$ cat config.mk
export PLATFORM = ihp-sg13g2
export DESIGN_NAME = commit_stage_flat
export DESIGN_NICKNAME = d
export VERILOG_FILES = /design/src/rtl/commit_if.sv /design/src/rtl/commit_stage.sv /design/src/flat_wrapper.sv
export SDC_FILE = /design/constraint.sdc
export NUM_CORES = 1
export LEC_CHECK = 0
export BUFFER_PORTS_ARGS = -buffer_cell sg13g2_buf_4
export CORE_MARGIN = 18
export CORE_UTILIZATION = 44
export CTS_BUF_LIST = sg13g2_buf_8
export DETAILED_ROUTE_END_ITERATION = 10
export PLACE_DENSITY = 0.81
export RECOVER_POWER = 50
export SETUP_SLACK_MARGIN = 0.2
export SYNTH_ARGS = -nofsm -noshare
export SYNTH_HDL_FRONTEND = slang
export SYNTH_SLANG_ARGS = --single-unit
export TNS_END_PERCENT = 30
$ cat constraint.sdc
create_clock -name clock -period 0.85 [get_ports clock]
set_input_delay 0.17 -clock clock [delete_from_list [all_inputs] [get_ports clock]]
set_output_delay 0.17 -clock clock [all_outputs]
set_load 0.01 [all_outputs]
$ cat src/rtl/commit_if.sv
// Commit-stage handshake bundle: ROB head view, stall/ack inputs, and the
// register-file, map-table and store-request outputs of the commit stage.
interface commit_if #(
   parameter int XLEN        = 32,
   parameter int ROB_TAG_LEN = 2
);
   logic                   head_valid;
   logic                   head_ready;
   logic                   head_wr_mem;
   logic [4:0]             head_dest_reg;
   logic [XLEN-1:0]        head_value;
   logic [XLEN-1:0]        head_dest_addr;
   logic [ROB_TAG_LEN-1:0] head_tag;
   logic                   commit_stall;
   logic                   mem_st_ack;

   logic                   retire;
   logic                   rf_wr_en;
   logic [4:0]             rf_wr_idx;
   logic [XLEN-1:0]        rf_wr_data;
   logic                   mt_clr_en;
   logic [4:0]             mt_clr_reg;
   logic [ROB_TAG_LEN-1:0] mt_clr_tag;
   logic                   mem_st_req;
   logic [XLEN-1:0]        mem_st_addr;
   logic [XLEN-1:0]        mem_st_data;

   // Environment side: ROB, stall source and memory drive the stage.
   modport master (
      output head_valid, head_ready, head_wr_mem, head_dest_reg, head_value,
             head_dest_addr, head_tag, commit_stall, mem_st_ack,
      input  retire, rf_wr_en, rf_wr_idx, rf_wr_data, mt_clr_en, mt_clr_reg,
             mt_clr_tag, mem_st_req, mem_st_addr, mem_st_data
   );

   // Commit-stage side.
   modport slave (
      input  head_valid, head_ready, head_wr_mem, head_dest_reg, head_value,
             head_dest_addr, head_tag, commit_stall, mem_st_ack,
      output retire, rf_wr_en, rf_wr_idx, rf_wr_data, mt_clr_en, mt_clr_reg,
             mt_clr_tag, mem_st_req, mem_st_addr, mem_st_data
   );
endinterface

$ cat src/rtl/commit_stage.sv
// In-order commit stage: zero-latency ALU retire, registered store request
// with ack wait. Optional statistics counters under COMMIT_STATS_EN.
module commit_stage #(
   parameter int XLEN        = 32,
   parameter int ROB_TAG_LEN = 2
) (
   input  logic        clock,
   input  logic        reset,
`ifdef COMMIT_STATS_EN
   output logic [31:0] retired_count,
   output logic [31:0] store_count,
`endif
   commit_if.slave     cif
);

   typedef enum logic [0:0] {
      IDLE    = 1'b0,
      ST_WAIT = 1'b1
   } state_t;

   state_t                 state_r;
   state_t                 state_nxt_s;

   logic                   head_go_s;
   logic                   st_start_s;
   logic                   st_done_s;
   logic                   retire_s;
   logic                   rf_wr_en_s;
   logic [4:0]             rf_wr_idx_s;
   logic [XLEN-1:0]        rf_wr_data_s;
   logic                   mt_clr_en_s;
   logic [4:0]             mt_clr_reg_s;
   logic [ROB_TAG_LEN-1:0] mt_clr_tag_s;

   logic                   mem_st_req_r;
   logic [XLEN-1:0]        mem_st_addr_r;
   logic [XLEN-1:0]        mem_st_data_r;

   assign head_go_s = cif.head_valid & cif.head_ready & ~cif.commit_stall;

   // Next-state and combinational commit outputs; all forced low under reset.
   always_comb begin
      state_nxt_s  = state_r;
      st_start_s   = 1'b0;
      st_done_s    = 1'b0;
      retire_s     = 1'b0;
      rf_wr_en_s   = 1'b0;
      rf_wr_idx_s  = 5'd0;
      rf_wr_data_s = {XLEN{1'b0}};
      mt_clr_en_s  = 1'b0;
      mt_clr_reg_s = 5'd0;
      mt_clr_tag_s = {ROB_TAG_LEN{1'b0}};
      if (reset) begin
         state_nxt_s = IDLE;
      end else begin
         case (state_r)
            IDLE: begin
               if (head_go_s && cif.head_wr_mem) begin
                  st_start_s  = 1'b1;
                  state_nxt_s = ST_WAIT;
               end else if (head_go_s) begin
                  retire_s = 1'b1;
                  // x0 is hardwired: no RF write and no map-table clear.
                  if (cif.head_dest_reg != 5'd0) begin
                     rf_wr_en_s   = 1'b1;
                     rf_wr_idx_s  = cif.head_dest_reg;
                     rf_wr_data_s = cif.head_value;
                     mt_clr_en_s  = 1'b1;
                     mt_clr_reg_s = cif.head_dest_reg;
                     mt_clr_tag_s = cif.head_tag;
                  end else begin
                     rf_wr_en_s  = 1'b0;
                     mt_clr_en_s = 1'b0;
                  end
               end else begin
                  state_nxt_s = IDLE;
               end
            end
            ST_WAIT: begin
               // Stall is deliberately ignored here: an issued store must finish.
               if (cif.mem_st_ack) begin
                  st_done_s   = 1'b1;
                  retire_s    = 1'b1;
                  state_nxt_s = IDLE;
               end else begin
                  state_nxt_s = ST_WAIT;
               end
            end
            default: begin
               state_nxt_s = IDLE;
            end
         endcase
      end
   end

   // FSM state register.
   always_ff @(posedge clock) begin
      if (reset) begin
         state_r <= IDLE;
      end else begin
         state_r <= state_nxt_s;
      end
   end

   // Store request register: raised on store start, held until acked.
   always_ff @(posedge clock) begin
      if (reset) begin
         mem_st_req_r  <= 1'b0;
         mem_st_addr_r <= {XLEN{1'b0}};
         mem_st_data_r <= {XLEN{1'b0}};
      end else if (st_start_s) begin
         mem_st_req_r  <= 1'b1;
         mem_st_addr_r <= cif.head_dest_addr;
         mem_st_data_r <= cif.head_value;
      end else if (st_done_s) begin
         mem_st_req_r  <= 1'b0;
      end else begin
         mem_st_req_r  <= mem_st_req_r;
      end
   end

`ifdef COMMIT_STATS_EN
   logic [31:0] retired_count_r;
   logic [31:0] store_count_r;

   // Free-running commit statistics, wrapping at 2^32.
   always_ff @(posedge clock) begin
      if (reset) begin
         retired_count_r <= 32'd0;
         store_count_r   <= 32'd0;
      end else begin
         if (retire_s) begin
            retired_count_r <= retired_count_r + 32'd1;
         end else begin
            retired_count_r <= retired_count_r;
         end
         if (st_done_s) begin
            store_count_r <= store_count_r + 32'd1;
         end else begin
            store_count_r <= store_count_r;
         end
      end
   end

   assign retired_count = retired_count_r;
   assign store_count   = store_count_r;
`endif

   assign cif.retire      = retire_s;
   assign cif.rf_wr_en    = rf_wr_en_s;
   assign cif.rf_wr_idx   = rf_wr_idx_s;
   assign cif.rf_wr_data  = rf_wr_data_s;
   assign cif.mt_clr_en   = mt_clr_en_s;
   assign cif.mt_clr_reg  = mt_clr_reg_s;
   assign cif.mt_clr_tag  = mt_clr_tag_s;
   assign cif.mem_st_req  = mem_st_req_r;
   assign cif.mem_st_addr = mem_st_addr_r;
   assign cif.mem_st_data = mem_st_data_r;

endmodule

$ cat src/flat_wrapper.sv
// flat-port wrapper written by rule: the top's interface ports become plain ports
module commit_stage_flat 
#(
   parameter int XLEN        = 32,
   parameter int ROB_TAG_LEN = 2
)
  (clock, reset, cif_head_valid, cif_head_ready, cif_head_wr_mem, cif_head_dest_reg, cif_head_value, cif_head_dest_addr, cif_head_tag, cif_commit_stall, cif_mem_st_ack, cif_retire, cif_rf_wr_en, cif_rf_wr_idx, cif_rf_wr_data, cif_mt_clr_en, cif_mt_clr_reg, cif_mt_clr_tag, cif_mem_st_req, cif_mem_st_addr, cif_mem_st_data);
  commit_if #(.XLEN(XLEN), .ROB_TAG_LEN(ROB_TAG_LEN)) cif_i ();
  input  logic clock;
  input  logic reset;
  input wire logic [$bits(cif_i.head_valid)-1:0] cif_head_valid;
  input wire logic [$bits(cif_i.head_ready)-1:0] cif_head_ready;
  input wire logic [$bits(cif_i.head_wr_mem)-1:0] cif_head_wr_mem;
  input wire logic [$bits(cif_i.head_dest_reg)-1:0] cif_head_dest_reg;
  input wire logic [$bits(cif_i.head_value)-1:0] cif_head_value;
  input wire logic [$bits(cif_i.head_dest_addr)-1:0] cif_head_dest_addr;
  input wire logic [$bits(cif_i.head_tag)-1:0] cif_head_tag;
  input wire logic [$bits(cif_i.commit_stall)-1:0] cif_commit_stall;
  input wire logic [$bits(cif_i.mem_st_ack)-1:0] cif_mem_st_ack;
  output wire logic [$bits(cif_i.retire)-1:0] cif_retire;
  output wire logic [$bits(cif_i.rf_wr_en)-1:0] cif_rf_wr_en;
  output wire logic [$bits(cif_i.rf_wr_idx)-1:0] cif_rf_wr_idx;
  output wire logic [$bits(cif_i.rf_wr_data)-1:0] cif_rf_wr_data;
  output wire logic [$bits(cif_i.mt_clr_en)-1:0] cif_mt_clr_en;
  output wire logic [$bits(cif_i.mt_clr_reg)-1:0] cif_mt_clr_reg;
  output wire logic [$bits(cif_i.mt_clr_tag)-1:0] cif_mt_clr_tag;
  output wire logic [$bits(cif_i.mem_st_req)-1:0] cif_mem_st_req;
  output wire logic [$bits(cif_i.mem_st_addr)-1:0] cif_mem_st_addr;
  output wire logic [$bits(cif_i.mem_st_data)-1:0] cif_mem_st_data;
  assign cif_i.head_valid = cif_head_valid;
  assign cif_i.head_ready = cif_head_ready;
  assign cif_i.head_wr_mem = cif_head_wr_mem;
  assign cif_i.head_dest_reg = cif_head_dest_reg;
  assign cif_i.head_value = cif_head_value;
  assign cif_i.head_dest_addr = cif_head_dest_addr;
  assign cif_i.head_tag = cif_head_tag;
  assign cif_i.commit_stall = cif_commit_stall;
  assign cif_i.mem_st_ack = cif_mem_st_ack;
  assign cif_retire = cif_i.retire;
  assign cif_rf_wr_en = cif_i.rf_wr_en;
  assign cif_rf_wr_idx = cif_i.rf_wr_idx;
  assign cif_rf_wr_data = cif_i.rf_wr_data;
  assign cif_mt_clr_en = cif_i.mt_clr_en;
  assign cif_mt_clr_reg = cif_i.mt_clr_reg;
  assign cif_mt_clr_tag = cif_i.mt_clr_tag;
  assign cif_mem_st_req = cif_i.mem_st_req;
  assign cif_mem_st_addr = cif_i.mem_st_addr;
  assign cif_mem_st_data = cif_i.mem_st_data;
  commit_stage #(.XLEN(XLEN), .ROB_TAG_LEN(ROB_TAG_LEN)) u_core (.clock(clock), .reset(reset), .cif(cif_i));
endmodule
$ cat ihp-sg13g2_excerpts/config.mk
# From ihp-sg13g2/config.mk (excerpt)
# The design's config.mk overrides what is set with ?=.
export DONT_USE_CELLS += \
sg13g2_lgcp_1 \
sg13g2_sighold \
sg13g2_slgcp_1 \
sg13g2_dfrbp_2
export IO_PLACER_V ?= Metal2
export IO_PLACER_H ?= Metal3
export CORE_MARGIN ?= 17.5
export PLACE_DENSITY ?= 0.65
export MIN_ROUTING_LAYER    ?= Metal2
export MAX_ROUTING_LAYER    ?= Metal5
$ cat ihp-sg13g2_excerpts/tech.lef
# From ihp-sg13g2/lef/sg13g2_tech.lef (excerpt)
LAYER Metal1
  TYPE ROUTING ;
  DIRECTION HORIZONTAL ;
  PITCH 0.42 ;
  WIDTH 0.16 ;
END Metal1
LAYER Metal2
  TYPE ROUTING ;
  DIRECTION VERTICAL ;
  PITCH 0.48 ;
  WIDTH 0.20 ;
END Metal2
LAYER Metal3
  TYPE ROUTING ;
  DIRECTION HORIZONTAL ;
  PITCH 0.42 ;
  WIDTH 0.20 ;
END Metal3
LAYER Metal4
  TYPE ROUTING ;
  DIRECTION VERTICAL ;
  PITCH 0.48 ;
  WIDTH 0.20 ;
END Metal4
LAYER Metal5
  TYPE ROUTING ;
  DIRECTION HORIZONTAL ;
  PITCH 0.42 ;
  WIDTH 0.20 ;
END Metal5
# From ihp-sg13g2/lef/sg13g2_stdcell.lef (excerpt)
SITE CoreSite
  CLASS CORE ;
  SIZE 0.48 BY 3.78 ;
END CoreSite
$ cat ihp-sg13g2_excerpts/setRC.tcl
# From ihp-sg13g2/setRC.tcl (excerpt)
# kohm/um and pF/um, for estimates until the routed wires are extracted.
set_layer_rc -layer Metal2 -resistance 2.53519E-03 -capacitance 1.69121E-04
set_layer_rc -layer Metal3 -resistance 1.54329E-03 -capacitance 1.82832E-04
set_layer_rc -layer Metal4 -resistance 6.31424E-04 -capacitance 1.66454E-04
set_layer_rc -layer Metal5 -resistance 6.84051E-04 -capacitance 8.57431E-05
set_wire_rc -signal -resistance 2.07259E-03 -capacitance 1.73072E-04
set_wire_rc -clock -resistance 2.48603E-03 -capacitance 1.44812E-04
$ cat ihp-sg13g2_excerpts/cells.lib
/* An excerpt, not the whole library; the values are those that the flow read. Cells: for some kinds
   of gate, the type with the most instances after synthesis of the first run. It also covers part
   of the worst setup path after layout of the first run. Some of that path's arcs have their delay
   table, with only the index points near the path's slews and loads. Everything else is left out.
   */
/* ihp-sg13g2/lib/sg13g2_stdcell_typ_1p20V_25C.lib */
library (sg13g2_stdcell_typ_1p20V_25C) {
  delay_model : table_lookup;
  capacitive_load_unit (1,pf);
  leakage_power_unit : "1pW";
  time_unit : "1ns";
  voltage_unit : "1V";
  input_threshold_pct_fall : 50;
  input_threshold_pct_rise : 50;
  nom_temperature : 25;
  nom_voltage : 1.2;
  output_threshold_pct_fall : 50;
  output_threshold_pct_rise : 50;
  slew_lower_threshold_pct_fall : 20;
  slew_lower_threshold_pct_rise : 20;
  slew_upper_threshold_pct_fall : 80;
  slew_upper_threshold_pct_rise : 80;
  operating_conditions (sg13g2_stdcell_typ_1p20V_25C) {
    process : 1;
    temperature : 25;
    voltage : 1.2;
  }
  lu_table_template (TIMING_DELAY_7x7ds1) {
    variable_1 : input_net_transition;
    variable_2 : total_output_net_capacitance;
  }
  cell (sg13g2_buf_4) {
    area : 14.5152;
    pin (X) {
      direction : "output";
      function : "A";
      timing () {
        related_pin : "A";
        timing_sense : positive_unate;
        timing_type : combinational;
        cell_fall (TIMING_DELAY_7x7ds1) {
          index_1 ("0.0186, 0.0966, 0.174");
          index_2 ("0.001, 0.0936");
          values ( \
            "0.0624446, 0.126646", \
            "0.0998451, 0.165055", \
            "0.124525, 0.191821" \
          );
        }
      }
    }
    pin (A) {
      direction : "input";
      capacitance : 0.00370215;
    }
  }
  cell (sg13g2_buf_8) {
    area : 23.5872;
    pin (X) {
      direction : "output";
      function : "A";
      timing () {
        related_pin : "A";
        timing_sense : positive_unate;
        timing_type : combinational;
        cell_rise (TIMING_DELAY_7x7ds1) {
          index_1 ("0.0186, 0.0966, 0.174");
          index_2 ("0.001, 0.1872");
          values ( \
            "0.0558704, 0.128711", \
            "0.0936785, 0.167695", \
            "0.118276, 0.194256" \
          );
        }
      }
    }
    pin (A) {
      direction : "input";
      capacitance : 0.00856578;
    }
  }
  cell (sg13g2_dfrbpq_1) {
    area : 48.9888;
    cell_leakage_power : 510.516;
    pin (Q) {
      direction : "output";
      function : "IQ";
    }
    pin (CLK) {
      direction : "input";
      capacitance : 0.00276968;
    }
    pin (D) {
      direction : "input";
      capacitance : 0.00141962;
    }
    pin (RESET_B) {
      direction : "input";
      capacitance : 0.00508666;
    }
    ff (IQ,IQN) {
      clear : "RESET_B'";
      clocked_on : "CLK";
      next_state : "D";
    }
  }
  cell (sg13g2_dfrbpq_2) {
    area : 50.8032;
    pin (Q) {
      direction : "output";
      function : "IQ";
      timing () {
        related_pin : "CLK";
        timing_sense : non_unate;
        timing_type : rising_edge;
        cell_fall (TIMING_DELAY_7x7ds1) {
          index_1 ("0.0186, 0.0966, 0.174");
          index_2 ("0.001, 0.0468");
          values ( \
            "0.166796, 0.229169", \
            "0.204373, 0.266674", \
            "0.229688, 0.291984" \
          );
        }
      }
    }
    pin (CLK) {
      direction : "input";
      capacitance : 0.00277906;
    }
    pin (D) {
      direction : "input";
      capacitance : 0.00142328;
    }
    pin (RESET_B) {
      direction : "input";
      capacitance : 0.00513072;
    }
    ff (IQ,IQN) {
      clear : "RESET_B'";
      clocked_on : "CLK";
      next_state : "D";
    }
  }
  cell (sg13g2_mux2_1) {
    area : 18.144;
    cell_leakage_power : 246.339;
    pin (X) {
      direction : "output";
      function : "(!S*A0)+(S*A1)";
    }
    pin (A0) {
      direction : "input";
      capacitance : 0.00278055;
    }
    pin (A1) {
      direction : "input";
      capacitance : 0.00288461;
    }
    pin (S) {
      direction : "input";
      capacitance : 0.00505031;
    }
  }
  cell (sg13g2_nand3_1) {
    area : 9.072;
    pin (Y) {
      direction : "output";
      function : "!(A*B*C)";
      timing () {
        related_pin : "A";
        timing_sense : negative_unate;
        timing_type : combinational;
        cell_fall (TIMING_DELAY_7x7ds1) {
          index_1 ("0.0186, 0.0966");
          index_2 ("0.001, 0.0234, 0.039");
          values ( \
            "0.0439296, 0.180243, 0.273306", \
            "0.0694206, 0.217081, 0.310674" \
          );
        }
      }
    }
    pin (A) {
      direction : "input";
      capacitance : 0.00287977;
    }
    pin (B) {
      direction : "input";
      capacitance : 0.00300949;
    }
    pin (C) {
      direction : "input";
      capacitance : 0.00297917;
    }
  }
  cell (sg13g2_nor2_2) {
    area : 10.8864;
    pin (Y) {
      direction : "output";
      function : "!(A+B)";
      timing () {
        related_pin : "B";
        timing_sense : negative_unate;
        timing_type : combinational;
        cell_rise (TIMING_DELAY_7x7ds1) {
          index_1 ("0.0186, 0.0966, 0.174");
          index_2 ("0.001, 0.0234, 0.039");
          values ( \
            "0.0310609, 0.0993172, 0.144975", \
            "0.0515849, 0.133242, 0.179925", \
            "0.062146, 0.161613, 0.212425" \
          );
        }
      }
    }
    pin (A) {
      direction : "input";
      capacitance : 0.00580332;
    }
    pin (B) {
      direction : "input";
      capacitance : 0.00560432;
    }
  }
  cell (sg13g2_nor2b_1) {
    area : 9.072;
    cell_leakage_power : 130.258;
    pin (Y) {
      direction : "output";
      function : "!(A+!B_N)";
    }
    pin (A) {
      direction : "input";
      capacitance : 0.00292348;
    }
    pin (B_N) {
      direction : "input";
      capacitance : 0.00226593;
    }
  }
  cell (sg13g2_nor2b_2) {
    area : 12.7008;
    pin (Y) {
      direction : "output";
      function : "!(A+!B_N)";
      timing () {
        related_pin : "A";
        timing_sense : negative_unate;
        timing_type : combinational;
        cell_rise (TIMING_DELAY_7x7ds1) {
          index_1 ("0.0186, 0.0966");
          index_2 ("0.001, 0.0468");
          values ( \
            "0.0307219, 0.166918", \
            "0.0513053, 0.202243" \
          );
        }
      }
    }
    pin (A) {
      direction : "input";
      capacitance : 0.00567165;
    }
    pin (B_N) {
      direction : "input";
      capacitance : 0.00268047;
    }
  }
}
# [Word-level counts from Yosys, hierarchy flattened]
# Index checks and enable logic that the tools add are counted.
[totals] output_inout_bits=112 wordCells=45 register_bits=66 in_bits=78
[classes] n_mux=34 bitwise_logic=4 reduce_logical=3
[ops] operator="2-to-1 mux 32 bit" count=5
[ops] operator="2-to-1 mux 5 bit" count=5
[ops] operator="2-to-1 mux 1 bit" count=17
[ops] operator="2-to-1 mux 2 bit" count=5
[ops] operator="nonzero test 5 bit" count=1
[ops] operator="one-hot mux 1 bit (2 select lines)" count=2
[ops] operator="AND 1 bit" count=2
[ops] operator="NOT 1 bit" count=2
[ops] operator="nonzero test 2 bit" count=1
[ops] operator="logical AND 1 bit" count=1

# [Longest topological paths before layout]
# Gate-level depths: netlist of the first run.
[logic_depth] ltp_word=7 depth_mapped=6 ltp_nobuf=3

# [Least setup slack after synthesis of the first run]
# No wires, ideal clock.
[synth_timing] kind="input-to-output" start="input cif_head_ready" end="output cif_rf_wr_en" n_path_buf=3 required_time_ns=0.680 path_slack_ns=-0.125 path_stages=6 arrival_ns=0.805 path_cell_list="nor2b_2 > nand3_1 > buf_1 > buf_1 > nor2_1 > buf_1"
[synth_via] elab_chain_cells=6 elab_cells_between_ends=7 classes_between="mux (4); bitwise (2); reduce/logical (1)"
[synth_lines] item="from (decl)" line_no="flat_wrapper.sv:12" text="input wire logic [$bits(cif_i.head_ready)-1:0] cif_head_ready;"
[synth_lines] item="AND 1 bit (*) (2 in series)" line_no="commit_stage.sv:39" text="assign head_go_s = cif.head_valid & cif.head_ready & ~cif.commit_stall;"
[synth_lines] item="2-to-1 mux 1 bit / logical AND 1 bit (equally long branches)"
[synth_lines] item="2-to-1 mux 1 bit (*) (3 in series)"
[synth_lines] item="to (decl)" line_no="flat_wrapper.sv:21" text="output wire logic [$bits(cif_i.rf_wr_en)-1:0] cif_rf_wr_en;"
# Mark *: on every way between the ends. The rest lies on a longest branch, timed or not.

# [Worst setup path after layout of the first run]
[layout_timing] start="register u_core.state_r" end="output cif_mt_clr_reg[0]"
[layout_via] elab_chain_cells=2
[layout_lines] item="from (decl)" line_no="commit_stage.sv:21" text="state_t state_r;"
[layout_lines] item="from (signal assigned)" line_no="commit_stage.sv:101" text="state_r <= state_nxt_s;"
[layout_lines] item="2-to-1 mux 5 bit" line_no="commit_stage.sv:56" text="case (state_r)"
[layout_lines] item="2-to-1 mux 5 bit" line_no="commit_stage.sv:53" text="if (reset) begin"
[layout_lines] item="to (decl)" line_no="flat_wrapper.sv:25" text="output wire logic [$bits(cif_i.mt_clr_reg)-1:0] cif_mt_clr_reg;"
# No other way between the ends.

# [Use of the excerpt's cells after synthesis of the first run]
[synth_cell_usage] cell_type="dfrbpq_1" count=66 area_um2=3233.3
[synth_cell_usage] cell_type="mux2_1" count=64 area_um2=1161.2
[synth_cell_usage] cell_type="nor2b_1" count=64 area_um2=580.6
[synth_cell_usage] cell_type="buf_4" count=3 area_um2=43.5
[synth_cell_usage] cell_type="nor2b_2" count=2 area_um2=25.4
[synth_cell_usage] cell_type="nand3_1" count=1 area_um2=9.1
[synth_cell_usage] cell_type="types not in the excerpt (12)" count=119 area_um2=1065.1
[synth_cell_usage] cell_type="total" count=319 area_um2=6118.2

# [Slew, load and delay along the final worst setup path of the first run]
# Loads are pin plus wire capacitance. Wire resistance can move a delay away from a plain table lookup.
[layout_path_start] kind="reg-to-output" launch_clock_arrival_ns=0.2248
[layout_arcs] cell_type="dfrbpq_2" arc="CLK -> Q" edges="rise -> fall" wire_delay_in_ns=0.0000 input_transition_ns=0.0291 fanout=2 load_cap_pF=0.0135 arc_delay_ns=0.1888
[layout_arcs] cell_type="nor2b_2" arc="A -> Y" edges="fall -> rise" wire_delay_in_ns=0.0002 input_transition_ns=0.0339 fanout=2 load_cap_pF=0.0124 arc_delay_ns=0.0692
[layout_arcs] cell_type="nand3_1" arc="A -> Y" edges="rise -> fall" wire_delay_in_ns=0.0002 input_transition_ns=0.0682 fanout=1 load_cap_pF=0.0061 arc_delay_ns=0.0926
[layout_arcs] cell_type="buf_4" arc="A -> X" edges="fall -> fall" wire_delay_in_ns=0.0001 input_transition_ns=0.0786 fanout=2 load_cap_pF=0.0322 arc_delay_ns=0.1127
[layout_arcs] cell_type="buf_8" arc="A -> X" edges="fall -> fall" wire_delay_in_ns=0.0007 input_transition_ns=0.0394 fanout=7 load_cap_pF=0.0749 arc_delay_ns=0.0984
[layout_arcs] cell_type="buf_8" arc="A -> X" edges="fall -> fall" wire_delay_in_ns=0.0016 input_transition_ns=0.0429 fanout=4 load_cap_pF=0.0330 arc_delay_ns=0.0858
[layout_arcs] cell_type="nor2_2" arc="B -> Y" edges="fall -> rise" wire_delay_in_ns=0.0004 input_transition_ns=0.0278 fanout=2 load_cap_pF=0.0236 arc_delay_ns=0.1036
[layout_arcs] cell_type="buf_8" arc="A -> X" edges="rise -> rise" wire_delay_in_ns=0.0004 input_transition_ns=0.1114 fanout=1 load_cap_pF=0.0158 arc_delay_ns=0.1042
[layout_path_end] arrival_ns=1.0839 required_time_ns=0.6800 path_slack_ns=-0.4039

==> out/qor.csv, run 1 <==
stage,metric,value,unit
run_status,status,"finished, violations left",
run_status,failing checks,"fanout limit, setup timing",
pwr,VDD IR max,15.29,mV
sta,setup tns final,-27380,ps
sta,"Setup violations, final",113,
clock_tree,clock slew seen by the registers of the worst setup and hold paths,30,ps
grt,initial antenna violation count,0,
placement,IO Port Bufs,189,
critical_path,number of cells on the critical path,7,
pwr,clock power share,32.7,%
floorplan,# IOs,190,
critical_path,crit start category,flop,
yosys,register area share after synthesis,52.85,%
sta,Fmax,0.7975,GHz
critical_path,critical path arrival,1080,ps
yosys,Yosys reg bits,66,
sta,worst rel slew slack,93.05,%
sta,slack of the critical path,-403.9,ps
cells_and_area,share of cells above drive strength 1,48.41,%
grt,number of global-route vias before repair,3453,
yosys,post-synth top area share,52.85,%
sta,WHS,121.9,ps
sta,max-fanout violation count,1,
pwr,Comb pwr share,9.5,%
yosys,top-count cell post-synth,dfrbpq_1,
yosys,leading area contributor after synthesis,dfrbpq_1,
critical_path,critical path peak fanout,7,
yosys,synth top area cells,"dfrbpq_1 (53%), mux2_1 (19%), nor2b_1 (9.5%)",
critical_path,"CP delay by family, top",buffers and inverters,
grt,pin count of the biggest net entering global routing,17,
critical_path,Crit. End Element,output port,
critical_path,CP bufs+invs,4,
floorplan,initial core utilization,45.88,%
pwr,switch share,16.75,%
floorplan,placeable core area,13340,sq um
placement,RePlAce Congestion,0.6104,
yosys,top_reg_cell synth,dfrbpq_1,
critical_path,CP Cell Sequence,nor2b_2 -> nand3_1 -> buf_4 -> buf_8 -> buf_8 -> nor2_2 -> buf_8,
sta,Final Hold Fails,0,
routing,drt first pass iters,4,
clock_tree,Clock Sink Count,66,
yosys,Mapped Area,6118,sq um
pwr,Sw Pwr,1.259,mW
critical_path,"slowest stage delay, CP",190,ps
yosys,Synth top cells by count,"dfrbpq_1 (66), mux2_1 (64), nor2b_1 (64)",
clock_tree,CTS buffer count,17,
sta,Worst-Margin Slew,174.2,ps
critical_path,FF-to-FF path depth,7,
routing,Metal4 WL,310,microns
routing,Vias,3089,
grt,All-Layer GR Usage,10.37,%
yosys,post-synth cell types,18,
clock_tree,H-Tree Depth,4,
pwr,Pwr per Cell Area,662.6,nW/um^2
routing,Routed Antenna Nets,0,
floorplan,die height,153.9,microns
yosys,Yosys warning total,1,
pwr,static leakage power,273.4,nW
grt,grt ovf,0,
cells_and_area,Ant. Diodes,0,
placement,pre-CTS setup slack,-278.9,ps
critical_path,Crit Path Class,reg -> out,
placement,DP HPWL,14050,microns
routing,Metal2 Wirelength,10090,microns
floorplan,cell row count,30,
critical_path,CP most frequent cell,buf_8,
clock_tree,Clock Latency Late Sink,220,ps
floorplan,die width,153.9,microns
pwr,Sequential Power Share,57.7,%
min_path,Worst Hold Path Cells,2,
pwr,Internal,6.254,mW
sta,clk_skew,5.262,ps
routing,wire per inst,30.04,microns
sta,unrepaired setup endpoints after global routing,true,
clock_tree,CTS root buf,buf_8,
sta,period utilization,147.5,%
critical_path,Worst Path Required,680,ps
yosys,Synth Instances,319,
floorplan,Tap Count,0,
floorplan,die area,23690,sq um
routing,Vias/cell,4.903,
clock_tree,CTS tree,built,
routing,WL Metal3,8528,microns
min_path,min-delay worst type,in -> reg,
critical_path,R2R Setup Slk,-200,ps
cells_and_area,Area Growth Syn to Fin,85.35,%
critical_path,"slowest stage cell, crit path",dfrbpq_2,
clock_tree,worst-case clock buffer depth,2,
run,max_cap viols,0,
sta,Slew Limit Fails,0,
routing,Starting DRT DRC Count,183,
routing,Residual DRC,0,
yosys,syn avg cell area,19.18,sq um
routing,Total Wirelength,18930,microns
cells_and_area,fin nets,696,
sta,Tmin final,1254,ps
grt,first-pass GRT wire length,26690,microns
power by group through the flow:
stage          clock network [mW]  logic (mW)  registers (mW)
6_report                     2.46       0.717            4.34
3_5_place_dp                    0       0.597            4.35
3_3_place_gp                    0       0.583            4.35
2_1_floorplan                   0       0.224            4.36
4_1_cts                      2.46       0.674            4.35
5_1_grt                      2.64       0.765            4.34
flip-flops by register name, indices dropped and copies added, names as in the netlist:
name                    flops
u_core.cif.mem_st_addr     32
u_core.cif.mem_st_data     32
u_core.state_r              1
u_core.cif.mem_st_req       1
worst paths after layout:
check	startpoint	endpoint
max	u_core.state_r	cif_mt_clr_reg[0]
min reg2reg	u_core.cif.mem_st_req	u_core.cif.mem_st_req
min	cif_mem_st_ack	u_core.state_r
max reg2reg	u_core.state_r	u_core.cif.mem_st_data[12]
per-stage QoR:
step	power (mW)	util (%)	area [sq um]	cells
finish	7.513	85.03	11340	630
global route	7.743	85.03	11340	630
CTS	7.482	83.09	11080	628
detailed placement	4.949	72.69	9694	593
global placement	4.932	72.69	9694	593
floorplan	4.582	-	6971	384
layout make-up:
cell class / instances / area, sq um
multi-input combinational: 181 / 2482
sequential: 66 / 3286
clock buffer: 17 / 401.0
inverter: 41 / 223.2
timing repair buffer: 245 / 4393
fill: 449 / 1996
clock inverter: 14 / 76.20
tie: 66 / 479.0
timing repair:
| action | 4_1_cts | 5_1_grt |
|---|---|---|
| hold buffers | 0 | 0 |
| gates resized for setup | 144 | 26 |
| endpoints found under the setup margin | 178 | 178 |
| hold endpoints to repair | 0 | 0 |
| setup buffers | 4 | 2 |
| pin swaps | 8 | 4 |
cells in the final DEF (no fill, tap or decap):
| master | n |
|---|---|
| nor4_2 | 1 |
| nor2_2 | 6 |
| nor3_1 | 2 |
| dfrbpq_1 | 37 |
| nand4_1 | 1 |
| nor2b_2 | 2 |
| nor2b_1 | 64 |
| tiehi | 66 |
| buf_16 | 9 |
| inv_1 | 55 |
| and2_1 | 2 |
| nor2_1 | 1 |
| o21ai_1 | 3 |
| dfrbpq_2 | 29 |
| nor3_2 | 32 |
| buf_2 | 3 |
| nand2_1 | 2 |
| nand3_1 | 1 |
| buf_1 | 27 |
| buf_4 | 121 |
| mux2_1 | 64 |
| buf_8 | 102 |
per-layer routing:
| layer | share of wire [%] | track usage [%] | vias up |
|---|---|---|---|
| Metal5 | 0 | 0 | - |
| Metal4 | 1.6 | 0.2516 | 0 |
| Metal3 | 45 | 16.76 | 51 |
| Metal2 | 53 | 25.51 | 1425 |
| Metal1 | - | - | 1613 |
kinds of logic (layout without fill, tap and decap cells):
kind of cell / after synthesis / in the layout / synth area share [%]
simple gates: 114 / 114 / 16.81
buf+inv: 71 / 317 / 10.79
compound gates: 3 / 3 / 0.4448
flops: 66 / 66 / 52.85
other cells: 1 / 66 / 0.1186
mux: 64 / 64 / 18.98
Note: power is estimated with default switching activity, not from simulation.
==> inputs of run 2 (changes only) <==
--- a/config.mk
+++ b/config.mk
@@ -7,10 +7,10 @@
 export LEC_CHECK = 0
 export BUFFER_PORTS_ARGS = -buffer_cell sg13g2_buf_4
 export CORE_MARGIN = 18
-export CORE_UTILIZATION = 44
+export CORE_UTILIZATION = 48
 export CTS_BUF_LIST = sg13g2_buf_8
 export DETAILED_ROUTE_END_ITERATION = 10
-export PLACE_DENSITY = 0.81
+export PLACE_DENSITY = 0.84
 export RECOVER_POWER = 50
 export SETUP_SLACK_MARGIN = 0.2
 export SYNTH_ARGS = -nofsm -noshare
==> constraint.sdc (replaced) <==
create_clock -name clock -period 1.17 [get_ports clock]
set_input_delay 0.234 -clock clock [delete_from_list [all_inputs] [get_ports clock]]
set_output_delay 0.234 -clock clock [all_outputs]
set_load 0.01 [all_outputs]
==> out/qor.csv, run 2 (synthesized netlist as in run 1, its figures left out) <==
stage,metric,value,unit,change
run_status,status,"finished, violations left",,
run_status,failing checks,"fanout limit, setup timing",,
floorplan,die height,148.9,microns,-3.3%
sta,"Setup violations, final",47,,-58%
sta,Worst-Margin Slew,286.3,ps,+112.1 ps
routing,Vias/cell,4.771,,-2.7%
pwr,Sequential Power Share,58.7,%,+1.0 points
grt,first-pass GRT wire length,24960,microns,-6.5%
grt,Metal3 Use GR,16.84,%,+0.080 points
pwr,switch share,16.19,%,-0.56 points
placement,DP HPWL,14030,microns,-0.17%
grt,number of global-route vias before repair,3217,,-6.8%
critical_path,Worst Path Required,940,ps,+260 ps
routing,Starting DRT DRC Count,141,,-23%
critical_path,critical path arrival,1070,ps,about the same
sta,unrepaired setup endpoints after global routing,true,,
cells_and_area,Ant. Diodes,0,,unchanged
clock_tree,CTS tree,built,,
sta,Fmax,0.7686,GHz,
grt,grt ovf,0,,unchanged
cells_and_area,Multi-input gate area,2482,sq um,unchanged
clock_tree,worst-case clock buffer depth,2,,unchanged
critical_path,R2R Setup Slk,50,ps,+250 ps
pwr,VDD IR max,8.799,mV,-42%
clock_tree,H-Tree Depth,4,,unchanged
grt,grt peak-use layer,Metal2,,
placement,RePlAce Congestion,0.5982,,-2.0%
grt,GRT Metal4 Usage,0,%,-0.25 points
critical_path,Crit Path Class,reg -> out,,
cells_and_area,final instance area,10410,sq um,-8.2%
cells_and_area,most frequent cells in the layout,"buf_4 (121), tiehi (66), dfrbpq_1 (65)",,
floorplan,cell row count,29,,-3.3%
clock_tree,# hold bufs at CTS,0,,unchanged
sta,Final Hold Fails,0,,unchanged
grt,initial antenna violation count,0,,unchanged
sta,Tmin final,1301,ps,
pwr,Internal,4.473,mW,-28%
cells_and_area,"most common cell after layout, fill and taps aside",buf_4,,
placement,DP Cell Count,585,,-1.3%
floorplan,Tap Count,0,,unchanged
cells_and_area,FILL cells,427,,-4.9%
sta,period utilization,111.2,%,
sta,Slew Limit Fails,0,,unchanged
placement,placed inst area,9696,sq um,about the same
cells_and_area,Area Growth Syn to Fin,70.14,%,
critical_path,Crit. End Element,output port,,
pwr,Comb pwr share,8.4,%,-1.1 points
floorplan,# IOs,190,,unchanged
pwr,static leakage power,226.2,nW,-17%
grt,Metal2 global-route usage,26.03,%,+0.53 points
cells_and_area,final core utilization,84.54,%,-0.49 points
sta,max-fanout violation count,1,,unchanged
cells_and_area,register area,3235,sq um,-1.5%
sta,slack of the critical path,-131.1,ps,+272.9 ps
min_path,min-delay worst type,in -> reg,,
routing,Routed Antenna Nets,0,,unchanged
clock_tree,Clock Latency Late Sink,220,ps,about the same
floorplan,placeable core area,12310,sq um,-7.7%
min_path,Worst Hold Path Cells,2,,unchanged
routing,Residual DRC,0,,unchanged
grt,pin count of the biggest net entering global routing,17,,unchanged
grt,All-Layer GR Usage,10.46,%,+0.093 points
critical_path,reg2reg start,u_core.state_r,,
pwr,Pwr per Cell Area,512.8,nW/um^2,-23%
pwr,clock power share,32.9,%,+0.2 points
placement,IO Port Bufs,189,,unchanged
sta,worst rel slew slack,88.58,%,-4.5 points
cells_and_area,fin nets,686,,-1.4%
routing,Vias,2958,,-4.2%
clock_tree,Clock Sink Count,66,,unchanged
clock_tree,clock slew seen by the registers of the worst setup and hold paths,30,ps,about the same
routing,drt first pass iters,4,,unchanged
critical_path,reg2reg end,u_core.cif.mem_st_addr[30],,
run,max_cap viols,0,,unchanged
cells_and_area,share of cells above drive strength 1,34.84,%,-14 points
sta,clk_skew,3.704,ps,-1.558 ps
min_path,Hold Path End,u_core.cif.mem_st_addr[24],,
routing,wire per inst,27.68,microns,-7.9%
clock_tree,CTS buffer count,17,,unchanged
floorplan,die area,22170,sq um,-6.4%
cells_and_area,Finished Layout Cells,620,,-1.6%
floorplan,initial core utilization,49.69,%,+3.8 points
floorplan,die width,148.9,microns,-3.3%
pwr,Sw Pwr,864.2,uW,-31%
min_path,worst hold start,cif_head_dest_addr[24],,
critical_path,critical path peak fanout,7,,unchanged
critical_path,FF-to-FF path depth,6,,-1
pwr,"Power, Total",5.337,mW,-29%
critical_path,crit start category,flop,,
routing,Total Wirelength,17160,microns,-9.3%
clock_tree,CTS root buf,buf_8,,
[run 2: worst max path at each step]
stage	startpoint	end	slack [ps]	cells after the start
3_3_place_gp	cif_head_ready	u_core.cif.mem_st_addr[2]	-70	7
5_1_grt	u_core.state_r	cif_rf_wr_data[0]	-190	7
6_report	u_core.state_r	cif_rf_wr_data[0]	-130	7
3_5_place_dp	cif_head_valid	cif_mt_clr_tag[0]	-90	7
4_1_cts	u_core.state_r	cif_mt_clr_reg[2]	-130	7
2_1_floorplan	cif_head_valid	cif_rf_wr_en	180	6
[run 2: per-stage QoR]
step	setup WS (ps)	TNS (ps)	hold slack, ps
final	-131.1	-4276	203.2
after global routing	-194.2	-7201	187.8
after CTS	-132.0	-4130	180.3
after detailed placement	-85.66	-4242	317.0
after global placement	-67.97	-2174	299.4
after floorplan	181.1	0	304.2
[run 2: cell type report]
cell class / count / area share, %
Timing Repair Buffer: 235 / 33.75
Tie cell: 66 / 4.602
Inverter: 41 / 2.144
Sequential cell: 66 / 31.08
Clock inverter: 14 / 0.7321
Clock buffer: 17 / 3.852
Multi-Input combinational cell: 181 / 23.85
[run 2: critical path, cell delays in order (launching register included)]
cell and delay, ps:
dfrbpq_2 200, nor2b_2 60, nand3_1 90, buf_4 120
buf_16 90, buf_8 70, nor3_2 100, buf_4 120
[run 2: power by group through the flow]
| stage | Combinational [mW] | Sequential (mW) | Clock, mW |
|---|---|---|---|
| after CTS | 0.459 | 3.13 | 1.78 |
| after global placement | 0.422 | 3.16 | 0 |
| after global routing | 0.482 | 3.13 | 1.88 |
| after floorplan | 0.162 | 3.17 | 0 |
| final | 0.448 | 3.13 | 1.76 |
| after detailed placement | 0.432 | 3.16 | 0 |
[run 2: what timing repair did]
action                     in CTS  in global routing
gates resized for setup        38                  5
setup buffers                   2                  2
setup endpoints to repair     109                113
pin swaps                      14                 19
cloned                          0                  0
[run 2: routing by layer]
metal	vias to the layer above	wire length, microns
Metal3	45	7904
Metal2	1319	9013
Metal5	-	0
Metal1	1594	-
Metal4	0	243
==> inputs of run 3 (changes only) <==
--- a/config.mk
+++ b/config.mk
@@ -6,11 +6,12 @@
 export NUM_CORES = 1
 export LEC_CHECK = 0
 export BUFFER_PORTS_ARGS = -buffer_cell sg13g2_buf_4
+export CORE_ASPECT_RATIO = 1.25
 export CORE_MARGIN = 18
-export CORE_UTILIZATION = 48
+export CORE_UTILIZATION = 52
 export CTS_BUF_LIST = sg13g2_buf_8
 export DETAILED_ROUTE_END_ITERATION = 10
-export PLACE_DENSITY = 0.84
+export PLACE_DENSITY = 0.9
 export RECOVER_POWER = 50
 export SETUP_SLACK_MARGIN = 0.2
 export SYNTH_ARGS = -nofsm -noshare
==> constraint.sdc (replaced) <==
create_clock -name clock -period 1.58 [get_ports clock]
set_input_delay 0.316 -clock clock [delete_from_list [all_inputs] [get_ports clock]]
set_output_delay 0.316 -clock clock [all_outputs]
set_load 0.01 [all_outputs]
==> out/qor.csv, run 3 (synthesized netlist as in run 1, its figures left out) <==
stage,metric,value,unit,change
run_status,status,"finished, violations left",,
run_status,failing checks,fanout limit,,
cells_and_area,final core utilization,86.20,%,+1.7 points
routing,WL Metal3,8457,microns,+7.0%
sta,clk_skew,6.052,ps,+2.348 ps
floorplan,die width,133.0,microns,-11%
floorplan,Tap Count,0,,unchanged
cells_and_area,register area,3233,sq um,about the same
floorplan,die area,20920,sq um,-5.6%
routing,drt first pass iters,4,,unchanged
grt,initial antenna violation count,0,,unchanged
floorplan,# IOs,190,,unchanged
placement,DP HPWL,13500,microns,-3.8%
critical_path,number of cells on the critical path,7,,unchanged
clock_tree,clock slew seen by the registers of the worst setup and hold paths,30,ps,about the same
sta,unrepaired setup endpoints after global routing,true,,
clock_tree,Clock Sink Count,66,,unchanged
grt,number of global-route vias before repair,3332,,+3.6%
routing,Metal4 WL,1443,microns,+490%
critical_path,FF-to-FF path depth,6,,unchanged
grt,first-pass GRT wire length,25250,microns,+1.2%
critical_path,CP most frequent cell,buf_4,,
critical_path,critical path peak fanout,8,,+1
floorplan,placeable core area,11310,sq um,-8.2%
routing,Total Wirelength,19820,microns,+15%
pwr,Pwr per Cell Area,405.5,nW/um^2,-21%
clock_tree,H-Tree Depth,4,,unchanged
floorplan,cell row count,31,,+6.9%
routing,Vias,3367,,+14%
placement,IO Port Bufs,189,,unchanged
sta,Tmin final,1494,ps,
sta,worst rel slew slack,90.33,%,+1.8 points
cells_and_area,Finished Layout Cells,614,,-0.97%
cells_and_area,Multi-input gate area,2455,sq um,-1.1%
routing,Routed Antenna Nets,0,,unchanged
cells_and_area,Area Growth Syn to Fin,59.28,%,
sta,Fmax,0.6693,GHz,
critical_path,critical path arrival,1180,ps,+110 ps
critical_path,CP bufs+invs,4,,unchanged
floorplan,initial core utilization,54.12,%,+4.4 points
sta,"Setup violations, final",0,,-100%
critical_path,CP Cell Sequence,buf_4 -> nor2b_2 -> nand3_1 -> buf_2 -> buf_8 -> nor3_2 -> buf_4,,
critical_path,Worst Path Required,1260,ps,+320 ps
critical_path,Crit Path Class,in -> out,,
clock_tree,worst-case clock buffer depth,2,,unchanged
floorplan,die height,157.3,microns,+5.6%
clock_tree,Clock Latency Late Sink,220,ps,about the same
critical_path,"slowest stage cell, crit path",nand3_1,,
grt,All-Layer GR Usage,11.32,%,+0.86 points
placement,RePlAce Congestion,0.5645,,-5.6%
cells_and_area,most frequent cells in the layout,"buf_4 (127), buf_1 (70), dfrbpq_1 (66), tiehi (66)",,
cells_and_area,share of cells above drive strength 1,31.27,%,-3.6 points
sta,Slew Limit Fails,0,,unchanged
critical_path,"CP delay by family, top",buffers and inverters,,
routing,Residual DRC,0,,unchanged
pwr,static leakage power,197.0,nW,-13%
pwr,VDD IR max,3.646,mV,-59%
sta,setup tns final,0,ps,+4276 ps
grt,grt ovf,0,,unchanged
clock_tree,CTS buffer count,17,,unchanged
critical_path,crit start category,input port,,
clock_tree,# hold bufs at CTS,0,,unchanged
clock_tree,CTS tree,built,,
clock_tree,CTS root buf,buf_8,,
routing,Starting DRT DRC Count,204,,+45%
grt,pin count of the biggest net entering global routing,17,,unchanged
cells_and_area,"most common cell after layout, fill and taps aside",buf_4,,
sta,Final Hold Fails,0,,unchanged
min_path,min-delay worst type,in -> reg,,
critical_path,"slowest stage delay, CP",170,ps,-30 ps
sta,Worst-Margin Slew,242.4,ps,-43.90 ps
critical_path,Crit. End Element,output port,,
routing,Metal2 Wirelength,9911,microns,+10%
routing,Vias/cell,5.484,,+15%
cells_and_area,fin nets,680,,-0.87%
routing,wire per inst,32.27,microns,+17%
min_path,Worst Hold Path Cells,2,,unchanged
sta,period utilization,94.57,%,
placement,DP Cell Count,578,,-1.2%
run,max_cap viols,0,,unchanged
cells_and_area,FILL cells,346,,-19%
sta,max-fanout violation count,1,,unchanged
cells_and_area,Ant. Diodes,0,,unchanged
run 3: cell types whose count changed in the layout (fill, tap and decap cells not counted), sizes merged:
cell | previous run | this run
buf | 227 | 224
dlygate4sd2 | 25 | 22
run 3: per-layer routing:
layer / vias up / part of all wire, % / GRT usage (%)
Metal5: - / 0.010 / 0
Metal4: 4 / 7.3 / 0.2764
Metal3: 175 / 43 / 17.76
Metal2: 1605 / 50 / 28.73
Metal1: 1583 / - / -
run 3: what timing repair did:
item,in CTS,in global routing
setup buffers,3,2
pin swaps,3,14
resized for setup,27,28
setup endpoints to repair,41,46
run 3: path summary, 6_finish.rpt:
kind	start	endpoint	slack, ps
worst max-delay path	cif_head_valid	cif_rf_wr_data[8]	90
worst min register to register	u_core.cif.mem_st_req	u_core.cif.mem_st_req	330
worst max register to register	u_core.state_r	u_core.cif.mem_st_data[22]	180
worst min-delay path	cif_head_dest_addr[1]	u_core.cif.mem_st_addr[1]	290
run 3: metrics by stage:
stage          setup slack, ps  power (mW)  hold WS, ps  cell area (sq um)
2_1_floorplan            313.2       2.451        304.2               6590
3_3_place_gp             130.3       2.632        297.2               9217
3_5_place_dp             125.3       2.639        295.9               9217
4_1_cts                  193.3       3.936        262.0               9850
5_1_grt                  68.67       4.054        266.9               9745
6_report                 85.82       3.952        286.3               9745
run 3: layout make-up:
cell class / count / area share (%)
Sequential cell: 66 / 33.18
Timing Repair Buffer: 229 / 29.53
Multi-Input combinational cell: 181 / 25.19
Tie cell: 66 / 4.915
Clock buffer: 17 / 4.115
Inverter: 41 / 2.290
Clock inverter: 14 / 0.7820
run 3: where the power goes:
| group | internal (mW) | switching, mW |
|---|---|---|
| Sequential | 2.31 | 0.0113 |
| Clock | 0.808 | 0.505 |
| Combinational | 0.173 | 0.146 |
| Total | 3.29 | 0.662 |
